[src/rtl/inst_fetch_unit.sv]
// Instruction fetch sequencer: walks a PC through a synchronous-read
// instruction memory, loads each word into the instruction register and
// offers it to the execute stage over a valid/ready handshake. Jumps are
// taken on the accepting edge. Fetch stops after the halt opcode is consumed.
//
// Ports:
//   clk, sys_rst                 clock, synchronous active-low reset
//   start                        begin fetch at address 0 (IDLE/HALTED only)
//   imem_rd_en, imem_addr        instruction memory read strobe / address
//   imem_rdata                   read data, valid the cycle after imem_rd_en
//   ir_out, pc_out, ir_valid     instruction, its address, and valid flag
//   ir_ready                     execute stage accepts ir_out
//   jump_en, jump_addr           PC redirect, sampled on an accepting edge
//   halted                       halt instruction consumed
//   inst_count                   saturating count of accepted instructions
module inst_fetch_unit #(
   parameter int unsigned PROG_DEPTH = 16,
   parameter int unsigned AW         = 4,
   parameter logic [4:0]  HALT_OP    = 5'd27
) (
   input  logic          clk,
   input  logic          sys_rst,
   input  logic          start,
   output logic          imem_rd_en,
   output logic [AW-1:0] imem_addr,
   input  logic [31:0]   imem_rdata,
   output logic [31:0]   ir_out,
   output logic [AW-1:0] pc_out,
   output logic          ir_valid,
   input  logic          ir_ready,
   input  logic          jump_en,
   input  logic [AW-1:0] jump_addr,
   output logic          halted,
   output logic [15:0]   inst_count
);

   localparam int unsigned CW = 16;

   typedef enum logic [2:0] {
      S_IDLE,
      S_FETCH,
      S_WAIT,
      S_HOLD,
      S_HALTED
   } state_t;

   state_t        state;
   logic [AW-1:0] pc;
   logic [AW-1:0] next_pc_c;
   logic [CW-1:0] count_inc_c;
   logic          is_halt_c;

   // Successor address for an accepted non-halt instruction
   always_comb begin
      next_pc_c = pc + AW'(1);
      if (pc == AW'(PROG_DEPTH - 1)) begin
         next_pc_c = '0;
      end
      if (jump_en) begin
         next_pc_c = jump_addr;
      end
   end

   assign count_inc_c = (inst_count == {CW{1'b1}}) ? inst_count : inst_count + CW'(1);
   assign is_halt_c   = (ir_out[31:27] == HALT_OP);

   // Fetch FSM with registered outputs; the read strobe is raised on the
   // edge that enters FETCH so it is high exactly for the FETCH cycle.
   always_ff @(posedge clk) begin
      if (!sys_rst) begin
         state      <= S_IDLE;
         pc         <= '0;
         ir_out     <= '0;
         pc_out     <= '0;
         ir_valid   <= 1'b0;
         halted     <= 1'b0;
         inst_count <= '0;
         imem_rd_en <= 1'b0;
         imem_addr  <= '0;
      end else begin
         imem_rd_en <= 1'b0;
         case (state)
            S_IDLE: begin
               if (start) begin
                  pc         <= '0;
                  imem_addr  <= '0;
                  imem_rd_en <= 1'b1;
                  state      <= S_FETCH;
               end
            end
            S_FETCH: begin
               state <= S_WAIT;
            end
            S_WAIT: begin
               ir_out   <= imem_rdata;
               pc_out   <= pc;
               ir_valid <= 1'b1;
               state    <= S_HOLD;
            end
            S_HOLD: begin
               if (ir_ready) begin
                  ir_valid   <= 1'b0;
                  inst_count <= count_inc_c;
                  if (is_halt_c) begin
                     halted <= 1'b1;
                     state  <= S_HALTED;
                  end else begin
                     pc         <= next_pc_c;
                     imem_addr  <= next_pc_c;
                     imem_rd_en <= 1'b1;
                     state      <= S_FETCH;
                  end
               end
            end
            S_HALTED: begin
               if (start) begin
                  pc         <= '0;
                  inst_count <= '0;
                  halted     <= 1'b0;
                  imem_addr  <= '0;
                  imem_rd_en <= 1'b1;
                  state      <= S_FETCH;
               end
            end
            default: begin
               state <= S_IDLE;
            end
         endcase
      end
   end

endmodule

[config.mk]
export PLATFORM = ihp-sg13g2
export DESIGN_NAME = inst_fetch_unit
export DESIGN_NICKNAME = d
export VERILOG_FILES = /design/src/rtl/inst_fetch_unit.sv
export SDC_FILE = /design/constraint.sdc
export NUM_CORES = 1
export LEC_CHECK = 0
export ABC_CLOCK_PERIOD_IN_PS = 1190
export BUFFER_PORTS_ARGS = -buffer_cell sg13g2_buf_4
export CORE_ASPECT_RATIO = 1.1
export CORE_MARGIN = 20
export CORE_UTILIZATION = 52
export DETAILED_ROUTE_END_ITERATION = 8
export GPL_TIMING_DRIVEN = 0
export PLACE_DENSITY = 0.84
export SYNTH_ARGS = -nofsm -noshare
export SYNTH_HDL_FRONTEND = slang
export SYNTH_SLANG_ARGS = --single-unit
[constraint.sdc]
create_clock -name clk -period 1.19 [get_ports clk]
set_input_delay 0 -clock clk [delete_from_list [all_inputs] [get_ports clk]]
set_output_delay 0 -clock clk [all_outputs]
set_load 0.005 [all_outputs]
Word level (Yosys, flattened, before mapping)

Cells that the tools add are included.

$add $sub $neg: 2
Equality and inequality tests: 13
Muxes and demuxes: 24
Reduce and logical (&&, ||, !) cells: 10

Operators by type and width:

| kind                  | number |
|---|---|
| $mux 16               | 3 |
| $pmux 16 s2           | 1 |
| $mux 4                | 5 |
| $add 16x1->16 const B | 1 |
| $eq 16x16->1 const B  | 1 |
| $pmux 3 s4            | 1 |
| $reduce_and 4->1      | 3 |
| $ne 2x2->1 const B    | 5 |
| $mux 3                | 3 |
| $pmux 4 s2            | 1 |
| $mux 1                | 7 |
| $eq 3x2->1 const B    | 2 |
| $pmux 1 s2            | 3 |
| $reduce_bool 2->1     | 3 |
| $eq 5x5->1 const B    | 1 |
| $add 4x1->4 const B   | 1 |
| $eq 4x4->1 const B    | 1 |
| $reduce_and 2->1      | 2 |
| $eq 3x1->1 const B    | 1 |
| $eq 3x3->1 const B    | 1 |
| $logic_not 3->1       | 1 |
| $ne 2x1->1 const B    | 1 |
| $reduce_or 2->1       | 1 |

Register bits: 62
Input bits: 41
Output and inout port bits: 59
Logic and storage cells: 57

Depth between registers and ports, before layout

Gate-level depths: netlist (run 1).

Depth in word-level cells: 6
Gate-level depth with buffers: 6
Gate-level depth less buffers: 5

Least setup slack after synthesis (run 1)

Ideal clock, no wire load.

Path kind: reg-to-reg
Start: register inst_count[2]
End: register inst_count[14]
Setup time: 126 ps
Arrival: 980 ps
Required time: 1064 ps
Slack: 84 ps
Cell stages (with the launch flop): 7
Path buffers: 1
Clock period less this slack: 1106 ps
Path through: dfrbpq_1 -> nand4_1 -> buf_2 -> or2_1 -> nor4_1 -> mux2_1 -> a21oi_1

Cells in the longest elaborated chain, start to end: 4
Elaborated cells on any way between the ends: 7
Those cells by class: add/sub (1); eq/ne (2); mux (3); reduce/logical (1)

RTL lines:

| item                   | line | source |
|---|---|---|
| from (decl)            | 34   | `output logic [15:0] inst_count` |
| from (signal assigned) | 103  | `inst_count <= count_inc_c;` |
| $add 16x1->16          | 64   | `assign count_inc_c = (inst_count == {CW{1'b1}}) ? inst_count : inst_count + CW'(1);` |
| $mux 16                | 64   |  |
| $mux 16                | 101  | `if (ir_ready) begin` |
| $pmux 16 s2            | 82   | `case (state)` |

Parallel ways exist; a longest one is shown, timed or not. The select of a mux whose other input is x is not followed.
A chain may end at the register's enable or synchronous reset.

Worst setup path in the final report (run 1)

Start: register state[1]
End: register pc_out[1]

Cells in the longest elaborated chain, start to end: 1

RTL lines:

| item                   | line | source |
|---|---|---|
| from (decl)            | 47   | `state_t state;` |
| from (signal assigned) | 71   | `state <= S_IDLE;` |
| from (signal assigned) | 88   | `state <= S_FETCH;` |
| from (signal assigned) | 92   | `state <= S_WAIT;` |
| $eq 3x2->1             | 82   |  |
| to (signal assigned)   | 96   | `pc_out <= pc;` |
| to (decl)              | 28   | `output logic [AW-1:0] pc_out,` |

Every way passes these cells.

==> summary.txt, run 1 <==
Setup path
  – FF-to-FF Start: state[1]
  – WS Path Type: reg -> reg
  – Worst path slowest cell: dfrbpq_2
  – Critical-path cell list: nor2b_2, nor2b_2, buf_1, buf_2, buf_4, nand2_1, a21oi_1
  – Buf/Inv on CP: 3
  – Delay-heaviest family, CP: buffers and inverters
  – Worst r2r path cells: 7
  – Startpoint types: flop
  – Worst reg2reg endpoint: pc_out[1]
  – Arr. time, crit path: roughly 1.5 ns
  – Worst EP required: 1.39 ns
  – Max stage delay on crit path: 0.22 ns
  – Crit end category: flop
  – Setup slack, reg-to-reg: -0.09 ns
  – Worst Path Max Fanout: 8
  – Worst path most repeated cell: nor2b_2

Synthesis
  – Post-synthesis cell type count: 30
  – Synth Area per Inst: 16.3 µm²
  – Post-Syn Area: roughly 0.0055 mm²
  – Sequential cell area fraction in the yosys report: between 50% and 60%
  – Yosys reg bits: 62
  – Ys Warns: 1
  – Synthesized netlist cell count: 340
  – Top_reg_cell synth: dfrbpq_1

CTS
  – Root Driver: buf_4
  – Worst skew pair latency: 0.33 ns
  – Num CTS Buffers: 17
  – Htree depth: 4
  – CTS tree: done
  – Longest Clk Path Bufs: 2
  – Clk slew on worst S/H paths: 0.03 ns
  – Number of clock sinks: 62

Run status
  – Failing checks: fanout limit, setup timing
  – Outcome: finished with violations

Cells and area
  – Area grow syn2layout: 65.7%
  – Fillers: 228
  – Ant diodes: 0
  – Util after Layout: 91.7%
  – NumNets Final: 660
  – Fraction of layout cells with a size suffix above 1: between 20 and 30%

Die
  – Io pins: 100
  – Initial core utilization: 55.4%
  – Die width: about 140 µm
  – Cell Rows: 27
  – Die height: between 100 and 150 µm
  – Die area: just over 0.02 mm²
  – Tap cells: 0
  – Placeable Area: 0.00999 mm²

Min path
  – Worst hold path type: in -> reg
  – HP Start: jump_addr[1]
  – Worst hold stages: 5
  – Worst Hold Path EP: pc[1]

Timing
  – Final hold viol count: 0
  – Slew @ Worst Pin: approximately 0.24 ns
  – Clk_skew: 0.00493 ns
  – Final count of pins violating max slew: 0
  – Min cycle time layout: approximately 1.3 ns
  – Rel. slew slack: 90.4%
  – Post-Route Setup TNS: -1.47 ns
  – Setup violators final: 41
  – Fmax: 781 MHz
  – Final period util: 108%
  – Pins over their fanout limit: 1
  – Final Worst Setup Slack: -0.0912 ns
  – RSZ-0062 raised after global routing: true

GRT
  – Pin count of the biggest net entering global routing: 17
  – Antenna violations before repair: 0
  – Gr ovfl total: 0
  – First-pass GRT wire length: 25300 µm
  – Vias in the first global route: 3445
  – All-Layer GR Usage: 11.3%

Place
  – Final Wtd Congestion: 0.566
  – Dpl hpwl: 10700 µm
  – IO Port Bufs: 99

Drt
  – Drt first pass iters: 5
  – Metal3 WL: 7810 µm
  – DR vias/cell: 6.51
  – Wire per inst: 34.3 µm
  – WL Metal4: 2800 µm
  – WL final: 21200 µm
  – Drt drc: 0
  – Initial DRC count: 546
  – Vias: approximately 4000
  – Metal2 wire length: 10600 µm
  – Routed Antenna Nets: 0

Power and ir drop
  – Leakage Power: 157 nW
  – Worst VDD drop: 0.00978 V
  – Power per Cell Area: 580 mW/mm²

Job
  – Max-Cap Viols: 0
==> per-stage QoR <==
| stage | instances | hold WS [ns] | area [µm²] | total power [mW] | setup WS (ns) |
|---|---|---|---|---|---|
| final | 619 | 0.0636 | 9170 | 5.32 | -0.0912 |
| after global routing | 619 | 0.0771 | 9170 | 5.42 | -0.164 |
| after CTS | 600 | 0.00817 | 8880 | 5.12 | 0.00385 |
| after detailed placement | 517 | 0.174 | 7540 | 3.44 | -0.330 |
| after global placement | 500 | 0.169 | 7410 | 3.40 | -0.120 |
| after floorplan | 401 | 0.106 | 5980 | 3.19 | 0.0835 |
==> how the worst max path moves through the flow <==
stage                              from        endpoint  depth (start not counted)
after floorplan           inst_count[2]  inst_count[14]                          6
after global placement    inst_count[0]  inst_count[14]                          6
after detailed placement       state[1]      ir_out[19]                          8
after CTS                 inst_count[2]  inst_count[14]                          7
after global routing      inst_count[2]  inst_count[14]                          7
final                          state[1]       pc_out[1]                          7
==> per-layer routing <==
| metal | track usage, % | vias to the layer above | part of all wire, % |
|---|---|---|---|
| Metal1 | - | 1693 | - |
| Metal2 | 32.1 | 1930 | 50 |
| Metal4 | 0.620 | 5 | 13 |
| Metal3 | 14.9 | 401 | 37 |
| Metal5 | 0 | - | 0.28 |
==> worst min-delay path: cells and delay by family <==
family                 cells  cell delay (ns)
AO/OA/AOI/OAI              2             0.20
AND/OR/NAND/NOR            2             0.09
buffers and inverters      1             0.06
==> final cells by class <==
type,count,area (µm²),share of cell area [%]
tie cells,62,450,4.91
clock buffers,17,392,4.27
inverters,10,54.4,0.594
plain buffers,16,129,1.41
multi-input cells,250,2400,26.2
clock inverters,2,10.9,0.119
flip-flops and latches,62,3060,33.3
repair buffers,200,2680,29.2
==> timing repair <==
item                                   in CTS  in global routing
gates resized for setup                    22                 35
setup endpoints to repair                  48                 49
hold buffers                               43                  0
pin swaps                                   7                 29
setup buffers                              21                 20
endpoints found under the hold margin      45                  0
==> kinds of logic (layout without fill, tap and decap cells) <==
group	Yosys count	after routing	synth area share, %
AO/OA/AOI/OAI	92	92	15.6
XOR/XNOR	2	2	0.525
buffers and inverters	27	245	3.41
flip-flops	62	62	54.9
multiplexers	7	7	2.30
other	1	62	0.131
AND/OR/NAND/NOR	149	149	23.2
==> sequential cells by signal (all words and copies together) (netlist names) <==
name,count
pc,4
ir_valid,1
pc_out,4
state,3
imem_rd_en,1
halted,1
ir_out,32
inst_count,16
==> power breakdown <==
part	switching (mW)	internal, mW	total (mW)
Sequential	0.0505	2.93	2.98
Clock	0.664	1.02	1.68
Combinational	0.292	0.365	0.657
Total	1.01	4.32	5.32
==> cell usage in the layout (no fill, tap or decap), types with 2 or more instances in the layout <==
master	instances
nand2_2	5
a22oi_1	5
nor2b_1	2
and2_2	2
nor2b_2	4
nand2b_1	33
mux2_1	7
nor4_2	3
nor2_2	3
buf_1	52
inv_1	12
o21ai_1	23
or2_1	2
buf_8	21
a21o_1	2
nand4_1	4
tiehi	62
nand2_1	46
dlygate4sd3_1	43
nand3b_1	2
and2_1	11
nor2_1	21
dfrbpq_1	51
dfrbpq_2	11
a21oi_1	53
nor3_2	3
buf_2	14
buf_4	103
a21oi_2	7
xor2_1	2
nand3_1	4
nor3_1	2
==> synthesized netlist by cell type (all sizes together), types with 3 or more instances <==
cell,count,area share (%)
nand2,51,6.7
nand4,4,0.79
a21oi,60,9.8
inv,10,0.98
nand3,4,0.66
and2,13,2.2
o21ai,23,3.8
nor2b,6,1.0
nor2,24,3.3
nor4,4,1.2
mux2,7,2.3
a21o,3,0.72
buf,17,2.4
nor3,5,0.95
nand2b,33,5.4
dfrbpq,62,55
a22oi,5,0.98
Note: power is estimated with default switching activity, not from simulation.
==> run 2: changes to the inputs <==
Settings changed: ABC_CLOCK_PERIOD_IN_PS 1190 to 1050, CORE_UTILIZATION 52 to 47, CTS_CLUSTER_SIZE set to 7, PLACE_DENSITY 0.84 to 0.8.
Clock period 1.19 ns to 1.05 ns, I/O delays scaled along.
==> run 2 against run 1 <==
Compared with the run above:
- the run still ends with fanout limit, setup timing unresolved
- sequential cell count unchanged
- hold slack better by 0.036 ns
- total power up 19%
- routed wire length down 12%
- maximum frequency up 6.4%
- die area up 7.6%
- register-to-register slack worse by 0.06 ns
- critical path depth unchanged
- clock power up 21%
- final cell count up 2.9%
- critical path type unchanged
==> summary.txt, run 2 (synthesis results as in run 1) <==
Run status
  – Outcome: finished with violations
  – Failing checks: fanout limit, setup timing

Drt
  – WL Metal4: ~1700 µm
  – WL final: 18600 µm
  – Wire per inst: 29.2 µm
  – Initial DRC count: 286
  – Vias: 3729
  – Metal2 wire length: about 10000 µm
  – Drt drc: 0
  – Drt first pass iters: 5
  – Routed Antenna Nets: 0
  – DR vias/cell: 5.85
  – Metal3 WL: 6730 µm

CTS
  – Longest Clk Path Bufs: 2
  – Htree depth: 4
  – Clk slew on worst S/H paths: 0.03 ns
  – Number of clock sinks: 62
  – Num CTS Buffers: 17
  – Worst skew pair latency: around 0.33 ns
  – Root Driver: buf_4
  – CTS tree: done

Cells and area
  – Most common cell after layout, fill and taps aside: buf_4
  – Largest registers: ir_out: 32 flops, inst_count: 16 flops
  – Finished Cell Area: roughly 0.01 mm²
  – Fraction of layout cells with a size suffix above 1: 36.7%
  – Area grow syn2layout: 78.3%
  – Largest Register: ir_out
  – Util after Layout: approximately 87%
  – Most frequent cells in the layout: buf_4, tiehi, buf_1
  – Ant diodes: 0
  – Max reg flops: 32
  – NumNets Final: 666

GRT
  – Vias in the first global route: 3354
  – Antenna violations before repair: 0
  – Pin count of the biggest net entering global routing: 17
  – First-pass GRT wire length: 24000 µm
  – Metal2 usage: between 20 and 30%
  – Metal4 Use GR: 0.0827%
  – All-Layer GR Usage: 9.86%
  – GRT Max-Usage Layer: Metal2
  – Gr ovfl total: 0
  – Metal3 usage: 13.1%

Die
  – Io pins: 100
  – Die height: 154 µm
  – Placeable Area: 0.0113 mm²
  – Tap cells: 0
  – Cell Rows: 29
  – Initial core utilization: 48.9%
  – Die area: roughly 0.022 mm²
  – Die width: between 100 and 150 µm

Timing
  – WHS: 0.100 ns
  – Final count of pins violating max slew: 0
  – RSZ-0062 raised after global routing: true
  – Min cycle time layout: between 1 and 1.5 ns
  – Fmax: 831 MHz
  – Slew @ Worst Pin: 0.261 ns
  – Clk_skew: 0.00729 ns
  – Final Worst Setup Slack: -0.154 ns
  – Rel. slew slack: 89.6%
  – Final period util: 115%
  – Pins over their fanout limit: 1
  – Setup violators final: 54
  – Final hold viol count: 0

Power and ir drop
  – Pwr Total: 6.31 mW
  – Worst VDD drop: 0.00834 V
  – Clock network power share: 32.4%
  – Seq pwr share: 53.5%
  – Leakage Power: 206 nW
  – Switch Pwr: between 1 and 1.5 mW
  – Comb power frac: 14.1%
  – Power Internal: just over 5 mW
  – Sw frac: 18.3%
  – Power per Cell Area: 639 mW/mm²

Setup path
  – Startpoint types: flop
  – Worst Path Max Fanout: 6
  – Arr. time, crit path: 1.41 ns
  – WS Path Type: reg -> reg
  – Crit end category: flop
  – Worst EP required: 1.25 ns

Place
  – IO Port Bufs: 99
  – Dpl hpwl: 10200 µm
  – Placed inst area: 0.00755 mm²
  – Final Wtd Congestion: between 0.5 and 0.6

Job
  – Max-Cap Viols: 0

Min path
  – Worst hold path type: in -> reg
[run 2: worst paths after layout]
kind / start / end / slack (ns) / cells past startpoint
max reg2reg: state[1] / inst_count[1] / -0.15 / 7
min reg2reg: ir_out[24] / ir_out[24] / 0.31 / 2
max: state[1] / inst_count[1] / -0.15 / 7
min: sys_rst / ir_out[29] / 0.10 / 4
[run 2: metal layers]
metal | part of all wire, % | vias up
Metal3 | 36 | 235
Metal4 | 9.2 | 7
Metal1 | - | 1724
Metal5 | 0.21 | -
Metal2 | 54 | 1763
[run 2: power groups by stage]
stage / Sequential [mW] / Clock (mW) / Combinational, mW
2_1_floorplan: 3.39 / 0 / 0.228
3_3_place_gp: 3.39 / 0 / 0.464
3_5_place_dp: 3.40 / 0 / 0.489
4_1_cts: 3.37 / 2.01 / 0.664
5_1_grt: 3.38 / 2.21 / 0.933
6_report: 3.37 / 2.04 / 0.886
[run 2: metrics by stage]
step	setup slack, ns	TNS [ns]	instances
after CTS	-0.108	-0.434	624
final	-0.154	-3.20	637
after floorplan	-0.00285	-0.00285	401
after detailed placement	-0.469	-14.60	517
after global routing	-0.186	-5.02	637
after global placement	-0.206	-4.66	500
[run 2: area by class of cell]
type | count | area [µm²]
plain buffers | 16 | 263
clock buffers | 29 | 479
clock inverters | 2 | 10.9
fillers | 326 | 1450
inverters | 10 | 56.2
multi-input cells | 250 | 2570
flip-flops and latches | 62 | 3060
tie cells | 62 | 450
repair buffers | 206 | 2970
[run 2: timing repair]
item	CTS	global route
hold buffers	44	2
resized for setup	50	82
endpoints found under the hold margin	45	4
setup endpoints to repair	57	52
pin swaps	29	39
setup buffers	34	13
[run 2: critical path, cell delays in order, from the launching register on]
cell	delay (ns)
dfrbpq_2	0.21
and3_2	0.18
a22oi_1	0.10
buf_2	0.12
buf_8	0.08
a21o_2	0.18
o21ai_1	0.12
a21oi_1	0.08
==> run 3: changes to the inputs <==
Settings changed: CAP_MARGIN set to 5, SETUP_SLACK_MARGIN set to 0.02.
==> run 3 against run 2 <==
Compared with the run above:
- the run still ends with fanout limit, setup timing unresolved
- count of clock-buffer cells in the layout is the same
- critical path depth grew 1
- final cell count grew 0.47%
- clock power is essentially flat
- sequential power is essentially flat
- core utilization grew 1.2 points
- maximum frequency shrank 7.9%
- worst setup slack lost 0.10 ns
- routed wire length grew 9.3%
- first-iteration DRC count grew 45%
- sequential share of layout area shrank 0.44 points
- register-to-register slack lost 0.10 ns
==> summary.txt, run 3 (synthesis results as in run 1) <==
CTS
  – CTS tree: done
  – Longest Clk Path Bufs: 2
  – Clk slew on worst S/H paths: 0.04 ns
  – Htree depth: 4
  – Num CTS Buffers: 17
  – Worst skew pair latency: 0.33 ns
  – Root Driver: buf_4
  – Number of clock sinks: between 60 and 70

Power and ir drop
  – Seq pwr share: between 50% and 60%
  – Worst VDD drop: 0.00832 V
  – Pwr Total: around 6.4 mW
  – Sw frac: 18.9%
  – Comb power frac: between 10% and 20%
  – Power per Cell Area: 636 mW/mm²
  – Switch Pwr: 1.20 mW
  – Power Internal: 5.16 mW
  – Clock network power share: 32.6%
  – Leakage Power: around 200 nW

Die
  – Placeable Area: between 0.01 and 0.015 mm²
  – Io pins: 100
  – Die width: 143 µm
  – Tap cells: 0
  – Cell Rows: 29
  – Initial core utilization: 48.9%
  – Die area: 0.0221 mm²
  – Die height: 154 µm

Place
  – IO Port Bufs: 99
  – Placed Instances: 517
  – Placed inst area: 0.00756 mm²
  – Dpl hpwl: 10200 µm
  – Final Wtd Congestion: 0.538
  – Pre-CTS WS: -0.462 ns

Drt
  – DR vias/cell: a little over 6
  – Routed Antenna Nets: 0
  – Wire per inst: 31.8 µm
  – Drt drc: 0
  – Initial DRC count: between 400 and 500
  – WL final: ~20000 µm
  – Drt first pass iters: 5
  – Vias: roughly 3900

Setup path
  – Worst reg2reg endpoint: inst_count[12]
  – Critical-path cell list: and3_1, buf_2, and2_2, buf_8, buf_2, mux2_1, nand3_1, a21oi_1
  – Max stage delay on crit path: roughly 0.22 ns
  – Buf/Inv on CP: 3
  – Setup slack, reg-to-reg: -0.26 ns
  – Worst EP required: 1.25 ns
  – Worst r2r path cells: 8
  – Worst path slowest cell: dfrbpq_2
  – FF-to-FF Start: state[1]
  – Worst path most repeated cell: buf_2
  – Arr. time, crit path: 1.50 ns
  – WS Path Type: reg -> reg
  – Delay-heaviest family, CP: simple AND/OR/NAND/NOR gates
  – Crit end category: flop
  – Startpoint types: flop
  – Worst Path Max Fanout: 5

Timing
  – Final count of pins violating max slew: 0
  – Final period util: 124%
  – WHS: 0.0842 ns
  – Final hold viol count: 0
  – Fmax: between 700 and 800 MHz
  – Final Worst Setup Slack: -0.257 ns
  – Clk_skew: 0.00652 ns
  – Setup violators final: between 50 and 60
  – Min cycle time layout: about 1.3 ns
  – RSZ-0062 raised after global routing: true
  – Pins over their fanout limit: 1
  – Rel. slew slack: about nine tenths
  – Slew @ Worst Pin: around 0.27 ns

GRT
  – Gr ovfl total: 0
  – First-pass GRT wire length: 25200 µm
  – Antenna violations before repair: 0
  – All-Layer GR Usage: 10.4%
  – Pin count of the biggest net entering global routing: 17
  – Vias in the first global route: 3518

Cells and area
  – NumNets Final: 669
  – Non-Filler Instances: 640
  – Ant diodes: 0
  – Largest Register: ir_out
  – Fraction of layout cells with a size suffix above 1: 37.5%
  – Max reg flops: 32
  – Finished Cell Area: ~0.01 mm²
  – Area grow syn2layout: 80.8%
  – Most frequent cells in the layout: buf_4, tiehi, buf_1
  – Most common cell after layout, fill and taps aside: buf_4
  – Largest registers: ir_out: 32 flops, inst_count: 16 flops

Min path
  – Worst hold path type: in -> reg
  – Worst hold stages: 4
  – Worst Hold Path EP: ir_out[28]
  – HP Start: sys_rst

Job
  – Max-Cap Viols: 0

Run status
  – Outcome: finished with violations
  – Failing checks: fanout limit, setup timing
-- run 3: changes by cell type in the layout (fill, tap and decap cells not counted), moves of 2 or more --
cell	previous run	this run
nor2_1	18	16
nor2_2	6	8
a21oi_1	35	31
a21oi_2	25	29
buf_16	7	9
-- run 3: area by class of cell --
class / count / area [µm²]
fill: 303 / 1310
timing repair buffer: 209 / 3060
buffer: 16 / 285
clock inverter: 2 / 10.9
inverter: 10 / 56.2
clock buffer: 29 / 479
sequential: 62 / 3060
multi-input combinational: 250 / 2600
tie: 62 / 450
-- run 3: worst max-delay path by stage --
stage | start | to | depth (start not counted)
finish | state[1] | inst_count[12] | 8
global route | state[1] | inst_count[12] | 8
CTS | inst_count[3] | inst_count[14] | 7
detailed placement | state[1] | ir_out[15] | 8
global placement | ir_out[30] | pc[0] | 5
floorplan | inst_count[0] | inst_count[6] | 6
-- run 3: power groups by stage --
stage                     clock network (mW)  logic, mW  registers [mW]
after floorplan                            0      0.228            3.39
after global placement                     0      0.465            3.39
after detailed placement                   0      0.493            3.40
after CTS                               2.02      0.680            3.37
after global routing                    2.18      0.959            3.38
final                                   2.07      0.913            3.38
-- run 3: routing by layer --
metal | up-vias | routed length, µm | GRT usage [%]
Metal5 | - | 43 | 0
Metal4 | 5 | 2290 | 0.827
Metal3 | 321 | 7200 | 13.9
Metal2 | 1863 | 10800 | 28.6
Metal1 | 1736 | - | -
-- run 3: worst reg2reg max path: stages, from the launching register on --
cell      delay (ns)
dfrbpq_2        0.22
and3_1          0.17
buf_2           0.10
and2_2          0.13
buf_8           0.09
buf_2           0.10
mux2_1          0.13
nand3_1         0.12
a21oi_1         0.11
-- run 3: through the flow --
stage          utilization [%]  setup TNS (ns)
6_report                  88.4           -5.12
3_3_place_gp              65.7           -4.40
2_1_floorplan                -        -0.00237
5_1_grt                   88.4           -7.27
3_5_place_dp              66.8          -14.50
4_1_cts                   82.4          -0.601
-- run 3: timing repair --
action                                 in CTS  in global routing
pin swaps                                  27                 36
setup buffers                              36                 11
endpoints found under the hold margin      47                  0
setup endpoints to repair                  56                 55
hold buffers                               46                  0
gates resized for setup                    54                 82
